The PDK used here is IHP SG13G2 with a modified .lib file: the timing, capacitance and power values were changed, while the .lef, .gds and wire RC files are unchanged. All results below are for the modified .lib, and differ from what the original PDK gives.

===== src/rtl/mem_wb_stage_if.sv =====
// EX/MEM -> MEM/WB stage bundle: EX/MEM instruction fields, data-memory read
// return, and the registered writeback outputs with stall/error status.
interface mem_wb_stage_if;
   logic        EX_MEM_valid;
   logic        EX_MEM_regwrite;
   logic        EX_MEM_memread;
   logic [4:0]  EX_MEM_rd;
   logic [2:0]  EX_MEM_funct3;
   logic [31:0] EX_MEM_alures;
   logic [31:0] mem_rdata;
   logic        mem_rvalid;
   logic [4:0]  MEM_WB_rd;
   logic        MEM_WB_regwrite;
   logic [31:0] WB_res;
   logic        mem_hold;
   logic        load_err;
   logic        bus_err;

   modport master (
      output EX_MEM_valid, EX_MEM_regwrite, EX_MEM_memread, EX_MEM_rd,
             EX_MEM_funct3, EX_MEM_alures, mem_rdata, mem_rvalid,
      input  MEM_WB_rd, MEM_WB_regwrite, WB_res, mem_hold, load_err, bus_err
   );

   modport slave (
      input  EX_MEM_valid, EX_MEM_regwrite, EX_MEM_memread, EX_MEM_rd,
             EX_MEM_funct3, EX_MEM_alures, mem_rdata, mem_rvalid,
      output MEM_WB_rd, MEM_WB_regwrite, WB_res, mem_hold, load_err, bus_err
   );
endinterface


===== src/rtl/mem_wb_stage.sv =====
// Memory-to-writeback stage: waits for load data (stalling upstream via
// mem_hold), aligns/extends it, and registers the register-file write port.
module mem_wb_stage #(
   parameter int unsigned TIMEOUT = 16
) (
   input logic           clk,
   input logic           Rst_n,
   mem_wb_stage_if.slave bus
);

   typedef enum logic {IDLE, LOAD_WAIT} state_t;

   localparam logic [7:0] LAST = 8'(TIMEOUT - 1);

   state_t      state, state_next;
   logic [7:0]  cnt, cnt_next;
   logic [4:0]  l_rd;
   logic        l_regwrite;
   logic [2:0]  l_funct3;
   logic [1:0]  l_off;

   logic        ld, done, timeout_hit, hold;
   logic [4:0]  cur_rd;
   logic        cur_regwrite;
   logic [2:0]  cur_funct3;
   logic [1:0]  cur_off;
   logic [7:0]  byte_val;
   logic [15:0] half_val;
   logic [31:0] ld_val;
   logic        ld_fault;

   logic [4:0]  wb_rd;
   logic        wb_regwrite;
   logic [31:0] wb_res;
   logic        load_err_q, bus_err_q;

   assign ld          = bus.EX_MEM_valid & bus.EX_MEM_memread;
   assign done        = (state == IDLE & ld & bus.mem_rvalid) |
                        (state == LOAD_WAIT & bus.mem_rvalid);
   assign timeout_hit = (state == LOAD_WAIT) & ~bus.mem_rvalid & (cnt == LAST);
   // Gated by reset so the stall releases the instant reset is asserted.
   assign hold        = Rst_n & ((state == IDLE & ld & ~bus.mem_rvalid) |
                        (state == LOAD_WAIT & ~bus.mem_rvalid & cnt != LAST));

   always_comb begin
      // NOTE: every output of a combinational block gets a default first so no latch is inferred.
      cur_rd       = l_rd;
      cur_regwrite = l_regwrite;
      cur_funct3   = l_funct3;
      cur_off      = l_off;
      if (state == IDLE) begin
         cur_rd       = bus.EX_MEM_rd;
         cur_regwrite = bus.EX_MEM_regwrite;
         cur_funct3   = bus.EX_MEM_funct3;
         cur_off      = bus.EX_MEM_alures[1:0];
      end
   end

   always_comb begin
      byte_val = bus.mem_rdata[8*cur_off +: 8];
      half_val = cur_off[1] ? bus.mem_rdata[31:16] : bus.mem_rdata[15:0];
      ld_val   = bus.mem_rdata;
      ld_fault = 1'b0;
      case (cur_funct3)
         3'b000:  ld_val = {{24{byte_val[7]}}, byte_val};
         3'b001: begin
            ld_val   = {{16{half_val[15]}}, half_val};
            ld_fault = cur_off[0];
         end
         3'b010:  ld_fault = (cur_off != 2'b00);
         3'b100:  ld_val = {24'd0, byte_val};
         3'b101: begin
            ld_val   = {16'd0, half_val};
            ld_fault = cur_off[0];
         end
         default: ld_fault = 1'b1;
      endcase
   end

   always_comb begin
      state_next = state;
      cnt_next   = cnt;
      case (state)
         IDLE: if (ld && !bus.mem_rvalid) begin
            state_next = LOAD_WAIT;
            cnt_next   = 8'd0;
         end
         LOAD_WAIT: begin
            if (bus.mem_rvalid || timeout_hit) state_next = IDLE;
            else                               cnt_next   = cnt + 8'd1;
         end
         default: state_next = IDLE;
      endcase
   end

   // NOTE: sequential state uses non-blocking assignments so every flop samples pre-edge values.
   always_ff @(posedge clk or negedge Rst_n) begin
      if (!Rst_n) begin
         state      <= IDLE;
         cnt        <= 8'd0;
         l_rd       <= 5'd0;
         l_regwrite <= 1'b0;
         l_funct3   <= 3'd0;
         l_off      <= 2'd0;
      end else begin
         state <= state_next;
         cnt   <= cnt_next;
         if (state == IDLE && ld && !bus.mem_rvalid) begin
            l_rd       <= bus.EX_MEM_rd;
            l_regwrite <= bus.EX_MEM_regwrite;
            l_funct3   <= bus.EX_MEM_funct3;
            l_off      <= bus.EX_MEM_alures[1:0];
         end
      end
   end

   always_ff @(posedge clk or negedge Rst_n) begin
      if (!Rst_n) begin
         wb_rd       <= 5'd0;
         wb_regwrite <= 1'b0;
         wb_res      <= 32'd0;
         load_err_q  <= 1'b0;
         bus_err_q   <= 1'b0;
      end else begin
         load_err_q <= 1'b0;
         if (!hold) begin
            if (timeout_hit) begin
               wb_regwrite <= 1'b0;
               bus_err_q   <= 1'b1;
            end else if (done) begin
               if (ld_fault) begin
                  wb_regwrite <= 1'b0;
                  load_err_q  <= 1'b1;
               end else begin
                  wb_rd       <= cur_rd;
                  wb_regwrite <= cur_regwrite;
                  wb_res      <= ld_val;
               end
            end else if (state == IDLE && bus.EX_MEM_valid) begin
               wb_rd       <= bus.EX_MEM_rd;
               wb_regwrite <= bus.EX_MEM_regwrite;
               wb_res      <= bus.EX_MEM_alures;
            end else begin
               wb_regwrite <= 1'b0;
            end
         end
      end
   end

   assign bus.MEM_WB_rd       = wb_rd;
   assign bus.MEM_WB_regwrite = wb_regwrite;
   assign bus.WB_res          = wb_res;
   assign bus.mem_hold        = hold;
   assign bus.load_err        = load_err_q;
   assign bus.bus_err         = bus_err_q;

endmodule


===== src/flat_wrapper.sv =====
// flat-port wrapper written by rule: the top's interface ports become plain ports
module mem_wb_stage_flat 
#(
   parameter int unsigned TIMEOUT = 16
)
  (clk, Rst_n, bus_EX_MEM_valid, bus_EX_MEM_regwrite, bus_EX_MEM_memread, bus_EX_MEM_rd, bus_EX_MEM_funct3, bus_EX_MEM_alures, bus_mem_rdata, bus_mem_rvalid, bus_MEM_WB_rd, bus_MEM_WB_regwrite, bus_WB_res, bus_mem_hold, bus_load_err, bus_bus_err);
  mem_wb_stage_if bus_i ();
  input logic clk;
  input logic Rst_n;
  input wire logic [$bits(bus_i.EX_MEM_valid)-1:0] bus_EX_MEM_valid;
  input wire logic [$bits(bus_i.EX_MEM_regwrite)-1:0] bus_EX_MEM_regwrite;
  input wire logic [$bits(bus_i.EX_MEM_memread)-1:0] bus_EX_MEM_memread;
  input wire logic [$bits(bus_i.EX_MEM_rd)-1:0] bus_EX_MEM_rd;
  input wire logic [$bits(bus_i.EX_MEM_funct3)-1:0] bus_EX_MEM_funct3;
  input wire logic [$bits(bus_i.EX_MEM_alures)-1:0] bus_EX_MEM_alures;
  input wire logic [$bits(bus_i.mem_rdata)-1:0] bus_mem_rdata;
  input wire logic [$bits(bus_i.mem_rvalid)-1:0] bus_mem_rvalid;
  output wire logic [$bits(bus_i.MEM_WB_rd)-1:0] bus_MEM_WB_rd;
  output wire logic [$bits(bus_i.MEM_WB_regwrite)-1:0] bus_MEM_WB_regwrite;
  output wire logic [$bits(bus_i.WB_res)-1:0] bus_WB_res;
  output wire logic [$bits(bus_i.mem_hold)-1:0] bus_mem_hold;
  output wire logic [$bits(bus_i.load_err)-1:0] bus_load_err;
  output wire logic [$bits(bus_i.bus_err)-1:0] bus_bus_err;
  assign bus_i.EX_MEM_valid = bus_EX_MEM_valid;
  assign bus_i.EX_MEM_regwrite = bus_EX_MEM_regwrite;
  assign bus_i.EX_MEM_memread = bus_EX_MEM_memread;
  assign bus_i.EX_MEM_rd = bus_EX_MEM_rd;
  assign bus_i.EX_MEM_funct3 = bus_EX_MEM_funct3;
  assign bus_i.EX_MEM_alures = bus_EX_MEM_alures;
  assign bus_i.mem_rdata = bus_mem_rdata;
  assign bus_i.mem_rvalid = bus_mem_rvalid;
  assign bus_MEM_WB_rd = bus_i.MEM_WB_rd;
  assign bus_MEM_WB_regwrite = bus_i.MEM_WB_regwrite;
  assign bus_WB_res = bus_i.WB_res;
  assign bus_mem_hold = bus_i.mem_hold;
  assign bus_load_err = bus_i.load_err;
  assign bus_bus_err = bus_i.bus_err;
  mem_wb_stage #(.TIMEOUT(TIMEOUT)) u_core (.clk(clk), .Rst_n(Rst_n), .bus(bus_i));
endmodule

===== config.mk =====
export PLATFORM = ihp-sg13g2
export DESIGN_NAME = mem_wb_stage_flat
export DESIGN_NICKNAME = d
export VERILOG_FILES = /design/src/rtl/mem_wb_stage_if.sv /design/src/rtl/mem_wb_stage.sv /design/src/flat_wrapper.sv
export SDC_FILE = /design/constraint.sdc
export NUM_CORES = 1
export LEC_CHECK = 0
export ABC_AREA = 1
export BUFFER_PORTS_ARGS = -buffer_cell sg13g2_buf_4
export CAP_MARGIN = 20
export CORE_AREA = 18 18 169 172
export DETAILED_ROUTE_END_ITERATION = 16
export DIE_AREA = 0 0 187 190
export GPL_TIMING_DRIVEN = 0
export LIB_FILES = /design/modified/sg13g2_stdcell_typ_1p20V_25C.lib
export PLACE_DENSITY_LB_ADDON = 0.3
export SETUP_SLACK_MARGIN = 0.2
export SYNTH_ARGS = -nofsm -noshare
export SYNTH_HDL_FRONTEND = slang
export SYNTH_SLANG_ARGS = --single-unit

===== constraint.sdc =====
create_clock -name clk -period 2.1 [get_ports clk]
set_input_delay 0.21 -clock clk [delete_from_list [all_inputs] [get_ports clk]]
set_output_delay 0.21 -clock clk [all_outputs]
set_load 0.1 [all_outputs]

===== ihp-sg13g2_excerpts/config.mk =====
# Some lines of ihp-sg13g2/config.mk
# The design's config.mk overrides what is set with ?=.
export DONT_USE_CELLS += \
sg13g2_lgcp_1 \
sg13g2_sighold \
sg13g2_slgcp_1 \
sg13g2_dfrbp_2
export IO_PLACER_V ?= Metal2
export IO_PLACER_H ?= Metal3
export CORE_MARGIN ?= 17.5
export PLACE_DENSITY ?= 0.65
export MIN_ROUTING_LAYER    ?= Metal2
export MAX_ROUTING_LAYER    ?= Metal5

===== ihp-sg13g2_excerpts/tech.lef =====
# Some lines of ihp-sg13g2/lef/sg13g2_tech.lef
LAYER Metal2
  TYPE ROUTING ;
  DIRECTION VERTICAL ;
  PITCH 0.48 ;
  WIDTH 0.20 ;
END Metal2
LAYER Metal3
  TYPE ROUTING ;
  DIRECTION HORIZONTAL ;
  PITCH 0.42 ;
  WIDTH 0.20 ;
END Metal3
LAYER Metal4
  TYPE ROUTING ;
  DIRECTION VERTICAL ;
  PITCH 0.48 ;
  WIDTH 0.20 ;
END Metal4
LAYER Metal5
  TYPE ROUTING ;
  DIRECTION HORIZONTAL ;
  PITCH 0.42 ;
  WIDTH 0.20 ;
END Metal5
# Some lines of ihp-sg13g2/lef/sg13g2_stdcell.lef
SITE CoreSite
  CLASS CORE ;
  SIZE 0.48 BY 3.78 ;
END CoreSite

===== ihp-sg13g2_excerpts/setRC.tcl =====
# Some lines of ihp-sg13g2/setRC.tcl
# Resistance in kohm and capacitance in pF, per um of wire. Final timing uses extracted values instead.
set_layer_rc -layer Metal2 -resistance 2.53519E-03 -capacitance 1.69121E-04
set_layer_rc -layer Metal3 -resistance 1.54329E-03 -capacitance 1.82832E-04
set_layer_rc -layer Metal4 -resistance 6.31424E-04 -capacitance 1.66454E-04
set_layer_rc -layer Metal5 -resistance 6.84051E-04 -capacitance 8.57431E-05
set_wire_rc -signal -resistance 2.07259E-03 -capacitance 1.73072E-04
set_wire_rc -clock -resistance 2.48603E-03 -capacitance 1.44812E-04

===== ihp-sg13g2_excerpts/modified/cells.lib =====
/* Modified .lib (not the original IHP SG13G2 values) */
/* Excerpt of the modified library that the flow read. It holds, for a selection of cell families,
   the type with the most instances after synthesis of the first run. It also covers part of the
   worst setup path after synthesis of the first run. Delay tables are given for some arcs of that
   path, cut to the rows and columns near its slews and loads. Further tables are examples, with
   their first few index points only. Other cells, attributes and tables are omitted. */
/* /design/modified/sg13g2_stdcell_typ_1p20V_25C.lib (modified) */
library (sg13g2_stdcell_typ_1p20V_25C) {
  delay_model : table_lookup;
  capacitive_load_unit (1,pf);
  leakage_power_unit : "1pW";
  time_unit : "1ns";
  voltage_unit : "1V";
  input_threshold_pct_fall : 50;
  input_threshold_pct_rise : 50;
  nom_voltage : 1.2;
  output_threshold_pct_fall : 50;
  output_threshold_pct_rise : 50;
  slew_lower_threshold_pct_fall : 20;
  slew_lower_threshold_pct_rise : 20;
  slew_upper_threshold_pct_fall : 80;
  slew_upper_threshold_pct_rise : 80;
  power_lut_template (POWER_7x7ds1) {
    variable_1 : input_transition_time;
    variable_2 : total_output_net_capacitance;
  }
  lu_table_template (TIMING_DELAY_7x7ds1) {
    variable_1 : input_net_transition;
    variable_2 : total_output_net_capacitance;
  }
  power_lut_template (passive_POWER_7x1ds1) {
    variable_1 : input_transition_time;
  }
  cell (sg13g2_a21oi_1) {
    area : 9.072;
    cell_leakage_power : 111.043;
    pin (Y) {
      direction : "output";
      function : "!((A1*A2)+B1)";
      timing () {
        related_pin : "A1";
        timing_sense : negative_unate;
        timing_type : combinational;
        cell_rise (TIMING_DELAY_7x7ds1) {
          index_1 ("0.0186, 0.0966");
          index_2 ("0.001, 0.0234, 0.039");
          values ( \
            "0.0497248, 0.189425, 0.28486", \
            "0.0770067, 0.223832, 0.319716" \
          );
        }
      }
      internal_power () {
        related_pin : "B1";
        rise_power (POWER_7x7ds1) {
          index_1 ("0.0186, 0.0966");
          index_2 ("0.001, 0.0234");
          values ( \
            "0.00185202, 0.00222153", \
            "0.00180293, 0.00201601" \
          );
        }
      }
    }
    pin (A1) {
      direction : "input";
      capacitance : 0.00253169;
    }
    pin (A2) {
      direction : "input";
      capacitance : 0.00256157;
    }
    pin (B1) {
      direction : "input";
      capacitance : 0.00241776;
    }
  }
  cell (sg13g2_and2_1) {
    area : 9.072;
    cell_leakage_power : 89.4465;
    pin (X) {
      direction : "output";
      function : "(A*B)";
      timing () {
        related_pin : "A";
        timing_sense : positive_unate;
        timing_type : combinational;
        cell_rise (TIMING_DELAY_7x7ds1) {
          index_1 ("0.0186, 0.0966, 0.174");
          index_2 ("0.001, 0.0234, 0.039");
          values ( \
            "0.0696124, 0.141836, 0.187724", \
            "0.103412, 0.176657, 0.222466", \
            "0.125592, 0.199705, 0.24575" \
          );
        }
      }
    }
    pin (A) {
      direction : "input";
      capacitance : 0.00251713;
    }
    pin (B) {
      direction : "input";
      capacitance : 0.00251076;
    }
  }
  cell (sg13g2_buf_1) {
    area : 7.2576;
    cell_leakage_power : 65.087;
    pin (X) {
      direction : "output";
      function : "A";
      timing () {
        related_pin : "A";
        timing_sense : positive_unate;
        timing_type : combinational;
        cell_rise (TIMING_DELAY_7x7ds1) {
          index_1 ("0.0186, 0.0966");
          index_2 ("0.001, 0.0234, 0.039");
          values ( \
            "0.0849885, 0.197189, 0.271704", \
            "0.141886, 0.25518, 0.329816" \
          );
        }
        cell_fall (TIMING_DELAY_7x7ds1) {
          index_1 ("0.0186, 0.0966");
          index_2 ("0.001, 0.0234");
          values ( \
            "0.0901141, 0.184494", \
            "0.146173, 0.243053" \
          );
        }
      }
    }
    pin (A) {
      direction : "input";
      capacitance : 0.00160701;
    }
  }
  cell (sg13g2_dfrbpq_1) {
    area : 48.9888;
    cell_leakage_power : 250.153;
    pin (Q) {
      direction : "output";
      function : "IQ";
      timing () {
        related_pin : "CLK";
        timing_sense : non_unate;
        timing_type : rising_edge;
        cell_fall (TIMING_DELAY_7x7ds1) {
          index_1 ("0.0186, 0.0966");
          index_2 ("0.001, 0.0234");
          values ( \
            "0.245313, 0.332498", \
            "0.305111, 0.392496" \
          );
        }
      }
    }
    pin (CLK) {
      direction : "input";
      capacitance : 0.00232653;
      internal_power () {
        rise_power (passive_POWER_7x1ds1) {
          index_1 ("0.0186, 0.0966");
          values ( \
            "0.0128143, 0.0123662" \
          );
        }
      }
    }
    pin (D) {
      direction : "input";
      capacitance : 0.00119248;
    }
    pin (RESET_B) {
      direction : "input";
      capacitance : 0.00427279;
    }
    ff (IQ,IQN) {
      clear : "RESET_B'";
      clocked_on : "CLK";
      next_state : "D";
    }
  }
  cell (sg13g2_inv_1) {
    area : 5.4432;
    cell_leakage_power : 31.5016;
    pin (Y) {
      direction : "output";
      function : "!(A)";
      timing () {
        related_pin : "A";
        timing_sense : negative_unate;
        timing_type : combinational;
        cell_rise (TIMING_DELAY_7x7ds1) {
          index_1 ("0.0186, 0.0966, 0.174");
          index_2 ("0.0648, 0.108, 0.18");
          values ( \
            "0.307253, 0.491114, 0.797986", \
            "0.375685, 0.55971, 0.867864", \
            "0.440368, 0.625017, 0.931575" \
          );
        }
      }
    }
    pin (A) {
      direction : "input";
      capacitance : 0.00209324;
    }
  }
  cell (sg13g2_mux2_1) {
    area : 18.144;
    cell_leakage_power : 234.022;
    pin (X) {
      direction : "output";
      function : "(!S*A0)+(S*A1)";
      timing () {
        related_pin : "A0";
        timing_sense : positive_unate;
        timing_type : combinational;
        cell_rise (TIMING_DELAY_7x7ds1) {
          index_1 ("0.0186, 0.0966, 0.174");
          index_2 ("0.001, 0.0234, 0.039");
          values ( \
            "0.0902045, 0.170837, 0.221519", \
            "0.130753, 0.211765, 0.262558", \
            "0.158346, 0.240378, 0.291334" \
          );
        }
      }
    }
    pin (A0) {
      direction : "input";
      capacitance : 0.00216883;
    }
    pin (A1) {
      direction : "input";
      capacitance : 0.00225;
    }
    pin (S) {
      direction : "input";
      capacitance : 0.00393924;
    }
  }
  cell (sg13g2_nand2_1) {
    area : 7.2576;
    cell_leakage_power : 72.3086;
    pin (Y) {
      direction : "output";
      function : "!(A*B)";
      timing () {
        related_pin : "A";
        timing_sense : negative_unate;
        timing_type : combinational;
        cell_rise (TIMING_DELAY_7x7ds1) {
          index_1 ("0.0186, 0.0966, 0.174");
          index_2 ("0.001, 0.0234");
          values ( \
            "0.0393021, 0.150268", \
            "0.0756107, 0.224057", \
            "0.0937302, 0.282523" \
          );
        }
      }
    }
    pin (A) {
      direction : "input";
      capacitance : 0.00204901;
    }
    pin (B) {
      direction : "input";
      capacitance : 0.00211447;
    }
  }
  cell (sg13g2_nor2_1) {
    area : 7.2576;
    cell_leakage_power : 58.0465;
    pin (Y) {
      direction : "output";
      function : "!(A+B)";
    }
    pin (A) {
      direction : "input";
      capacitance : 0.00273661;
    }
    pin (B) {
      direction : "input";
      capacitance : 0.00262715;
    }
  }
  cell (sg13g2_nor3_1) {
    area : 9.072;
    pin (Y) {
      direction : "output";
      function : "!(A+B+C)";
      timing () {
        related_pin : "A";
        timing_sense : negative_unate;
        timing_type : combinational;
        cell_rise (TIMING_DELAY_7x7ds1) {
          index_1 ("0.0186, 0.0966, 0.174");
          index_2 ("0.001, 0.0234");
          values ( \
            "0.0905846, 0.32521", \
            "0.120761, 0.357521", \
            "0.139088, 0.383126" \
          );
        }
      }
    }
    pin (A) {
      direction : "input";
      capacitance : 0.00270988;
    }
    pin (B) {
      direction : "input";
      capacitance : 0.00272003;
    }
    pin (C) {
      direction : "input";
      capacitance : 0.00260888;
    }
  }
  cell (sg13g2_o21ai_1) {
    area : 9.072;
    cell_leakage_power : 65.8528;
    pin (Y) {
      direction : "output";
      function : "!((A1+A2)*B1)";
      timing () {
        related_pin : "A1";
        timing_sense : negative_unate;
        timing_type : combinational;
        cell_fall (TIMING_DELAY_7x7ds1) {
          index_1 ("0.0186, 0.0966, 0.174, 0.3294");
          index_2 ("0.001, 0.0234");
          values ( \
            "0.0449524, 0.137142", \
            "0.0710158, 0.171258", \
            "0.0871894, 0.200109", \
            "0.108126, 0.246913" \
          );
        }
      }
      internal_power () {
        related_pin : "B1";
        rise_power (POWER_7x7ds1) {
          index_1 ("0.0186, 0.0966");
          index_2 ("0.001, 0.0234");
          values ( \
            "0.00141543, 0.00184466", \
            "0.00128725, 0.0016474" \
          );
        }
      }
    }
    pin (A1) {
      direction : "input";
      capacitance : 0.00276467;
    }
    pin (A2) {
      direction : "input";
      capacitance : 0.00273929;
    }
    pin (B1) {
      direction : "input";
      capacitance : 0.0026319;
    }
  }
}

(results with the modified .lib)
Word-level counts from Yosys, hierarchy flattened
Index checks and enable logic that the tools add are counted.

operators by class
  equal/unequal tests = 9
  reduce and logical (&&, ||, !) cells = 14
  shifts and indexed selects = 1
  bitwise operators = 15
  mux-type cells = 27
  add/subtract/negate cells = 1

operator list
  cell                   number
  $pmux W32 S4           1
  $mux W32               3
  $shiftx A32 B6 Y8      1
  $mux W5                4
  $mux W16               1
  $mux W8                2
  $pmux W8 S2            1
  $mux W1                11
  $and A1 B1 Y1          9
  $add A8 B1 Y8 const B  1
  $eq A8 B4 Y1 const B   1
  $ne A8 B4 Y1 const B   1
  $eq A3 B3 Y1 const B   2
  $ne A2 B2 Y1 const B   3
  $logic_and A1 B1 Y1    4
  $not A1 Y1             4
  $reduce_and A2 Y1      2
  $reduce_and A4 Y1      1
  $reduce_bool A2 Y1     2
  $reduce_or A2 Y1       2
  $eq A3 B1 Y1 const B   1
  $eq A3 B2 Y1 const B   1
  $logic_not A3 Y1       1
  $mux W3                1
  6 further kinds        7

storage, ports and cells
  word-level logic and storage cells = 78
  register bits = 60

Longest topological paths before layout
Gate-level depths: netlist of the first run.

  depth in word-level cells = 8
  depth in mapped cells = 13
  depth with buffers taken out = 9

Worst setup path before layout of the first run
Ideal clock, no wire load.

  path kind = flip-flop to output port
  start = register u_core.state
  end = output bus_mem_hold
  path slack = 155 ps
  stages on the path, launching flop included = 8
  buffers on the path = 4
  data arrival time = 1735 ps
  cells stage by stage = dfrbpq_1 buf_8 buf_16 nor3_1 buf_1 o21ai_1 buf_1 inv_1

on the way
  longest elaborated chain between the ends = 5

ends and longest elaborated chain
  item                        line                 text
  start: declaration          mem_wb_stage.sv:15   state_t state, state_next;
  start signal: assignment    mem_wb_stage.sv:106  state <= state_next;
  $not A1 Y1                  mem_wb_stage.sv:42   assign hold = Rst_n & ((state == IDLE & ld & ~bus.mem_rvalid) |
  $and A1 B1 Y1 (2 in a row)  mem_wb_stage.sv:42
  $or A1 B1 Y1 *              mem_wb_stage.sv:42
  $and A1 B1 Y1 *             mem_wb_stage.sv:42
  end: declaration            flat_wrapper.sv:21   output wire logic [$bits(bus_i.mem_hold)-1:0] bus_mem_hold;

Every way passes the cells marked *; elsewhere a longest branch is shown, timed or not.

Worst setup path in the final report of the first run
  start = register u_core.state
  end = register u_core.wb_rd[2], in the netlist u_core.bus.MEM_WB_rd[2]

on the way
  longest elaborated chain between the ends = 7

ends and longest elaborated chain
  item                                                                       line                 text
  parallel branches: the longest is 7 deep, another holds $reduce_and A4 Y1  --
  end signal: assignment                                                     mem_wb_stage.sv:135  wb_rd <= cur_rd;
  end signal: assignment                                                     mem_wb_stage.sv:140  wb_rd <= bus.EX_MEM_rd;
  end: declaration                                                           mem_wb_stage.sv:32   logic [4:0] wb_rd;

Several ways; the timed one is not identified. The select of a mux whose other input is x is not followed.
A chain may end at the register's enable or synchronous reset.

Cells and area after synthesis of the first run, for the excerpt's cell types
cells by type
  library cell                   number  area of all instances (sq um)
  o21ai_1                        99      898.1
  dfrbpq_1                       60      2939.3
  nand2_1                        49      355.6
  a21oi_1                        44      399.2
  nor2_1                         44      319.3
  inv_1                          34      185.1
  nor3_1                         23      208.7
  buf_1                          20      145.2
  and2_1                         3       27.2
  mux2_1                         1       18.1
  types not in the excerpt (17)  109     1242.8
  total                          486     6738.6

Slew, load and delay along the worst setup path after synthesis of the first run
Ideal clock, no wire load.

launch
  path kind = flip-flop to output port
  launch clock arrival = 0.0000 ns

arc by arc
  library cell  pins    edge in and out  slew at the input (ns)  fanout  output load (pF)  cell delay (ns)
  dfrbpq_1      CLK->Q  rise->fall       0.0000                  1       0.0060            0.2504
  buf_8         A->X    fall->fall       0.0458                  5       0.0240            0.1439
  buf_16        A->X    fall->fall       0.0436                  10      0.0328            0.1380
  nor3_1        A->Y    fall->rise       0.0392                  1       0.0016            0.1052
  buf_1         A->X    rise->rise       0.0761                  8       0.0194            0.2198
  o21ai_1       A1->Y   rise->fall       0.1514                  3       0.0071            0.1120
  buf_1         A->X    fall->fall       0.0722                  10      0.0211            0.2150
  inv_1         A->Y    fall->rise       0.1260                  1       0.1000            0.5504

at the end point
  data arrival time = 1.7346 ns
  data required time = 1.8900 ns
  path slack = 0.1554 ns

(results with the modified .lib)
==> results of run 1 <==
[final timing paths]
kind                                            from                             endpoint  slack, ps  cells past startpoint
min in group asynchronous                      Rst_n     u_core.bus.WB_res[2]$_DFFE_PN0P_        440                      2
max in group asynchronous                      Rst_n     u_core.bus.WB_res[0]$_DFFE_PN0P_        720                      4
min                             bus_EX_MEM_funct3[2]       u_core.l_funct3[2]$_DFFE_PN0P_         40                      3
min reg2reg                u_core.cnt[3]$_DFFE_PN0P_            u_core.cnt[3]$_DFFE_PN0P_        440                      2
max                           u_core.state$_DFF_PN0_  u_core.bus.MEM_WB_rd[2]$_DFFE_PN0P_       -360                     17
max reg2reg                   u_core.state$_DFF_PN0_  u_core.bus.MEM_WB_rd[2]$_DFFE_PN0P_       -360                     17
[power breakdown]
part | total [mW] | internal, mW | switching [mW]
sequential | 2.26 | 2.18 | 0.0871
combinational | 1.79 | 0.730 | 1.06
clock | 1.87 | 1.49 | 0.382
total | 5.92 | 4.39 | 1.53
[routing by layer]
| metal | vias up | GRT usage |
|---|---|---|
| Metal1 | 2123 | - |
| Metal2 | 1899 | 0.185 |
| Metal3 | 87 | 0.127 |
| Metal4 | 2 | 0 |
| Metal5 | - | 0 |
[registers in the layout, summed over array words and instances (netlist names)]
register	cells
u_core.bus.WB_res	32
u_core.bus.MEM_WB_regwrite	1
u_core.l_regwrite	1
u_core.bus.load_err	1
u_core.l_off	2
u_core.bus.bus_err	1
u_core.bus.MEM_WB_rd	5
u_core.cnt	8
u_core.l_funct3	3
u_core.state	1
u_core.l_rd	5
[tightest hold or removal path: stages]
cell	delay (ps)
sg13g2_buf_4	90
sg13g2_inv_1	80
sg13g2_a21oi_1	80
[cell type report]
cell class,instances,area share
multi-input combinational,354,0.301
timing repair buffer,205,0.277
sequential,60,0.268
clock buffer,21,0.0736
buffer,34,0.0581
inverter,38,0.0225
[timing repair]
action	4_1_cts	5_1_grt
gates resized for setup	87	55
pin swaps	17	10
setup buffers	23	16
endpoints found under the hold margin	9	0
hold buffers	8	0
setup endpoints to repair	55	48
[cells by family (layout without fill, tap and decap cells)]
kind of cell / Yosys count / after routing / synth area share
and+or+nand+nor: 200 / 200 / 0.251
buffers and inverters: 72 / 298 / 0.0985
muxes: 1 / 1 / 0.00269
DFF: 60 / 60 / 0.436
AOI/OAI and AO/OA: 153 / 153 / 0.212
[through the flow]
step	utilization	area (µm²)	total power [mW]	hold WS, ps
finish	0.481	11000	5.92	36.5
global placement	0.371	8450	3.76	411
floorplan	-	6740	3.26	351
CTS	0.461	10500	5.87	5.26
detailed placement	0.384	8740	3.82	431
global route	0.481	11000	6.11	10.7
[cells in the final DEF (no fill, tap or decap), types with 19 or more instances in the layout]
master | synthesis | layout
sg13g2_buf_4 | 2 | 126
sg13g2_o21ai_1 | 99 | 99
sg13g2_dfrbpq_1 | 60 | 60
sg13g2_buf_1 | 20 | 59
sg13g2_a21oi_1 | 44 | 38
sg13g2_nor2_1 | 44 | 36
sg13g2_buf_16 | 1 | 33
sg13g2_nand2_2 | 13 | 33
sg13g2_inv_1 | 34 | 32
sg13g2_nand2b_1 | 31 | 31
sg13g2_nand2_1 | 49 | 29
sg13g2_buf_8 | 8 | 20
sg13g2_nor3_1 | 23 | 19
sg13g2_nand3_1 | 19 | 19
==> flow_metrics.env, run 1 <==
export IMPL_irDropWorstVdd_uv=20700
export IMPL_slew_limit_headroom=0.867
export IMPL_wl_metal3_um=9240
export IMPL_layout_area_overhead_vs_synth_pct=62.8
export IMPL_port_buffers=118
export IMPL_regArea_um2=2940
export IMPL_number_of_fill_cells_in_the_layout=1358
export IMPL_critPathCaptureType="flop"
export IMPL_diodes=0
export IMPL_io_pins=119
export IMPL_routed_via_density=5.77
export IMPL_final_setup_tns_ps=-12390
export IMPL_pre_cts_ws_ps=-1490
export IMPL_netlist_top_cell_by_area="sg13g2_dfrbpq_1"
export IMPL_globalplace_congestion=0.494
export IMPL_timing_critical_path_buf_inv=10
export IMPL_outcome="finished with violations"
export IMPL_layout_worst_path_cycle_share=1.17
export IMPL_fp_rows=40
export IMPL_drc=0
export IMPL_crit_chain="buf_8 > buf_16 > buf_16 > a21oi_2 > buf_8 > nor2_1 > nor2_2 > a21oi_2 > buf_8 > buf_16 > nand2_2 > buf_8 > buf_16 > buf_16 > buf_16 > nand2_2 > o21ai_1"
export IMPL_clock_sink_count=60
export IMPL_crit_top_cell="sg13g2_buf_16"
export IMPL_critPathRequiredTime_ps=2400
export IMPL_detail_route_wl_per_cell_um=29.1
export IMPL_critical_path_startpoint_type="flop"
export IMPL_largest_net_degree_at_the_start_of_global_routing=17
export IMPL_power_per_cell_area_nw_per_um2=540
export IMPL_finalWorstPathRequiredPeriod_ps=2460
export IMPL_post_synth_top_count_cell="sg13g2_o21ai_1"
export IMPL_clock_fmax_mhz=406
export IMPL_drt_iter0_markers=224
export IMPL_drt_first_pass_iters=4
export IMPL_synth_avg_cell_area_um2=13.9
export IMPL_fanout_violations=1
export IMPL_total_of_max_cap_violations=0
export IMPL_die_height_um=190
export IMPL_nets=788
export IMPL_place_detailed_hpwl_um=16200
export IMPL_initial_utilization=0.296
export IMPL_max_slew_worst_pin_slew_ps=334
export IMPL_synth_area_top_cells="sg13g2_dfrbpq_1 44%, sg13g2_o21ai_1 13%, sg13g2_a21oi_1 5.9%"
export IMPL_report_final_hold_viol_count=0
export IMPL_critical_path_slowest_cell="sg13g2_dfrbpq_1"
export IMPL_tritoncts_clock_tree="built"
export IMPL_synth_sequential_area_ratio=0.436
export IMPL_critPathTopFamily="buffers and inverters"
export IMPL_final_layout_size_suffix_gt1_frac=0.365
export IMPL_tapcell_inserted=0
export IMPL_min_delay_path_class="input pin to flop"
export IMPL_highest_layer="Metal5"
export IMPL_netlist_cell_type_count=27
export IMPL_timing_final_max_slew_violations=0
export IMPL_numCtsBuffers=17
export IMPL_finClkSkew_ps=7.76
export IMPL_length_of_routed_wiring_on_metal2_um=11000
export IMPL_number_of_warnings_printed_during_yosys_synthesis=1
export IMPL_critical_path_max_fanout=8
export IMPL_critical_path_class="flop to flop"
export IMPL_globalRouteOverflowTotal=0
export IMPL_failed_checks="max-fanout violations, negative setup slack"
export IMPL_via_count=4111
export IMPL_global_route_wire_length_before_repair_um=30200
export IMPL_post_synthesis_cells=486
export IMPL_path_clk_slew_ps=50
export IMPL_layout_setup_ws_ps=-365
export IMPL_cts_root_buf="sg13g2_buf_8"
export IMPL_numPlacedInstances=644
export IMPL_antenna_violation_net_count_after_detailed_routing=0
export IMPL_cts_htree_levels=4
export IMPL_finalSetupViolations=39
export IMPL_synth_commonest_cells="99 x sg13g2_o21ai_1, 60 x sg13g2_dfrbpq_1, 49 x sg13g2_nand2_1, 44 x sg13g2_a21oi_1, 44 x sg13g2_nor2_1"
export IMPL_wirelength_um=20700
export IMPL_antenna_found_initial=0
export IMPL_design_core_area_um2=22800
export IMPL_synth_top_area_frac=0.436
export IMPL_grtUsageTotal=0.0768
export IMPL_p_leak_nw=503
export IMPL_synth_net_count=564
export IMPL_dieWidth_um=187
export IMPL_die_area_um2=35500
export IMPL_critPathArrivalTime_ps=2760
export IMPL_critical_path_max_stage_delay_ps=300
export IMPL_rsz_0062_raised_after_global_routing="true"
export IMPL_number_of_flip_flops_and_latches_in_the_synthesized_netlist=60
export IMPL_deepest_clock_path_buffer_count=2
export IMPL_metal4WireLength_um=497
export IMPL_grt_pass1_vias=4306
export IMPL_dominantRegCellSynth="sg13g2_dfrbpq_1"
export IMPL_synthesis_area_um2=6740
export IMPL_non_filler_instances=712
export IMPL_multi_input_area_um2=3300
export IMPL_worst_skew_pair_late_latency_ps=480
(Power assumes the default switching activity.)
==> inputs of run 2 (changes only) <==
--- a/config.mk
+++ b/config.mk
@@ -18,3 +18,4 @@
 export SYNTH_ARGS = -nofsm -noshare
 export SYNTH_HDL_FRONTEND = slang
 export SYNTH_SLANG_ARGS = --single-unit
+export TNS_END_PERCENT = 100
==> constraint.sdc (replaced) <==
create_clock -name clk -period 2.25 [get_ports clk]
set_input_delay 0.225 -clock clk [delete_from_list [all_inputs] [get_ports clk]]
set_output_delay 0.225 -clock clk [all_outputs]
set_load 0.1 [all_outputs]
(results with the modified .lib)
==> run 2 against run 1 <==
Net effect: the run still ends with max-fanout violations, negative setup slack unresolved; final cell count fell by 1.1%; clock power fell by 6%; global-route usage barely moved; largest power group unchanged.
==> flow_metrics.env, run 2 (synthesis results as in run 1) <==
export IMPL_detail_route_wl_per_cell_um=28.9
export IMPL_deepest_clock_path_buffer_count=2
export IMPL_globalRouteOverflowTotal=0
export IMPL_drt_iter0_markers=227
export IMPL_critPathRequiredTime_ps=2530
export IMPL_crit_top_cell="sg13g2_buf_16"
export IMPL_final_setup_tns_ps=-3800
export IMPL_critical_path_startpoint_type="flop"
export IMPL_cts_root_buf="sg13g2_buf_8"
export IMPL_p_leak_nw=507
export IMPL_grt_pass1_vias=4295
export IMPL_dpl_cell_area_um2=8740
export IMPL_rsz_0062_raised_after_global_routing="true"
export IMPL_die_area_um2=35500
export IMPL_timing_critical_path_buf_inv=10
export IMPL_layout_setup_ws_ps=-174
export IMPL_largest_register_ff_count=32
export IMPL_layout_worst_path_cycle_share=1.08
export IMPL_finalSetupViolations=38
export IMPL_finalWorstPathRequiredPeriod_ps=2420
export IMPL_total_of_max_cap_violations=0
export IMPL_final_layout_size_suffix_gt1_frac=0.341
export IMPL_crit_chain="buf_8 > buf_16 > buf_16 > a21oi_2 > buf_8 > o21ai_1 > nor2_2 > a21oi_2 > buf_8 > buf_16 > nand2_2 > buf_8 > buf_16 > buf_16 > buf_16 > nand2_2 > o21ai_1"
export IMPL_place_detailed_hpwl_um=16200
export IMPL_drc=0
export IMPL_cts_htree_levels=4
export IMPL_via_count=4092
export IMPL_globalplace_congestion=0.496
export IMPL_critPathCaptureType="flop"
export IMPL_critical_path_max_fanout=8
export IMPL_critPathArrivalTime_ps=2700
export IMPL_path_clk_slew_ps=50
export IMPL_grtUsageTotal=0.0772
export IMPL_initial_utilization=0.296
export IMPL_number_of_fill_cells_in_the_layout=1361
export IMPL_clock_fmax_mhz=413
export IMPL_antenna_found_initial=0
export IMPL_fin_area_um2=10800
export IMPL_largest_net_degree_at_the_start_of_global_routing=17
export IMPL_power_mw=5.51
export IMPL_min_delay_path_class="input pin to flop"
export IMPL_outcome="finished with violations"
export IMPL_report_final_hold_viol_count=0
export IMPL_worst_skew_pair_late_latency_ps=460
export IMPL_critPathTopFamily="buffers and inverters"
export IMPL_critical_path_slowest_cell="sg13g2_dfrbpq_1"
export IMPL_design_core_area_um2=22800
export IMPL_die_height_um=190
export IMPL_power_per_cell_area_nw_per_um2=511
export IMPL_failed_checks="max-fanout violations, negative setup slack"
export IMPL_most_common_cell_after_layout_fill_and_taps_aside="sg13g2_buf_4"
export IMPL_wirelength_um=20400
export IMPL_irDropWorstVdd_uv=10600
export IMPL_diodes=0
export IMPL_critical_path_max_stage_delay_ps=300
export IMPL_numPlacedInstances=644
export IMPL_slew_limit_headroom=0.850
export IMPL_clock_sink_count=60
export IMPL_routed_via_density=5.81
export IMPL_layout_cells_most_common_list="127 x sg13g2_buf_4, 99 x sg13g2_o21ai_1, 60 x sg13g2_dfrbpq_1"
export IMPL_io_pins=119
export IMPL_finClkSkew_ps=5.06
export IMPL_timing_final_max_slew_violations=0
export IMPL_antenna_violation_net_count_after_detailed_routing=0
export IMPL_nets=780
export IMPL_critical_path_class="flop to flop"
export IMPL_numCtsBuffers=17
export IMPL_dieWidth_um=187
export IMPL_layout_area_overhead_vs_synth_pct=60.1
export IMPL_port_buffers=118
export IMPL_max_slew_worst_pin_slew_ps=375
export IMPL_global_route_wire_length_before_repair_um=30400
export IMPL_drt_first_pass_iters=4
export IMPL_tritoncts_clock_tree="built"
export IMPL_tapcell_inserted=0
export IMPL_fanout_violations=1
export IMPL_non_filler_instances=704
export IMPL_fp_rows=40
==> run 2: what timing repair did <==
item / CTS / global route
setup buffers: 31 / 5
setup endpoints to repair: 49 / 48
hold endpoints to repair: 1 / 2
pin swaps: 11 / 15
resized for setup: 104 / 21
gates cloned: 0 / 0
hold buffers: 1 / 2
==> run 2: layout make-up <==
| cell class | instances | area (µm²) | area share |
|---|---|---|---|
| plain buffers | 34 | 644 | 0.0597 |
| clock buffers | 21 | 807 | 0.0748 |
| inverters | 38 | 249 | 0.0230 |
| multi-input cells | 354 | 3230 | 0.299 |
| flip-flops and latches | 60 | 2940 | 0.272 |
| repair buffers | 197 | 2920 | 0.271 |
==> run 2: path summary, 6_finish.rpt <==
kind,startpoint,end,slack [ps],cells after the start
worst max-delay path,u_core.state$_DFF_PN0_,u_core.bus.MEM_WB_rd[2]$_DFFE_PN0P_,-170,17
worst min-delay path,bus_EX_MEM_regwrite,u_core.l_regwrite$_DFFE_PN0P_,30,3
worst max register to register,u_core.state$_DFF_PN0_,u_core.bus.MEM_WB_rd[2]$_DFFE_PN0P_,-170,17
worst min register to register,u_core.l_rd[1]$_DFFE_PN0P_,u_core.l_rd[1]$_DFFE_PN0P_,450,2
max in group asynchronous,Rst_n,u_core.bus.WB_res[1]$_DFFE_PN0P_,750,4
min in group asynchronous,Rst_n,u_core.bus.WB_res[2]$_DFFE_PN0P_,540,2
==> run 2: per-layer routing <==
metal	wire length [µm]	GRT usage
Metal5	6	0
Metal2	10600	0.184
Metal4	477	0
Metal3	9290	0.129
==> run 2: per-stage QoR <==
stage               worst slack [ps]   util  hold WS, ps
CTS                             -173  0.464         2.50
global placement                20.4  0.371          411
floorplan                        290      -          366
finish                          -174  0.473         25.7
global route                    -291  0.473         9.14
detailed placement             -1410  0.384          429
==> run 2: report_power, final <==
group | internal (mW) | total [mW] | switching (mW)
clock network | 1.39 | 1.75 | 0.360
registers | 2.03 | 2.11 | 0.0762
logic | 0.675 | 1.65 | 0.979
total | 4.09 | 5.51 | 1.42
==> run 2: worst reg2reg max path: stages (launching register included) <==
cell and delay [ps]:
sg13g2_dfrbpq_1 300, sg13g2_buf_8 150, sg13g2_buf_16 130, sg13g2_buf_16 120, sg13g2_a21oi_2 60, sg13g2_buf_8 140
sg13g2_o21ai_1 100, sg13g2_nor2_2 70, sg13g2_a21oi_2 70, sg13g2_buf_8 150, sg13g2_buf_16 120, sg13g2_nand2_2 100
sg13g2_buf_8 190, sg13g2_buf_16 150, sg13g2_buf_16 140, sg13g2_buf_16 140, sg13g2_nand2_2 60, sg13g2_o21ai_1 50
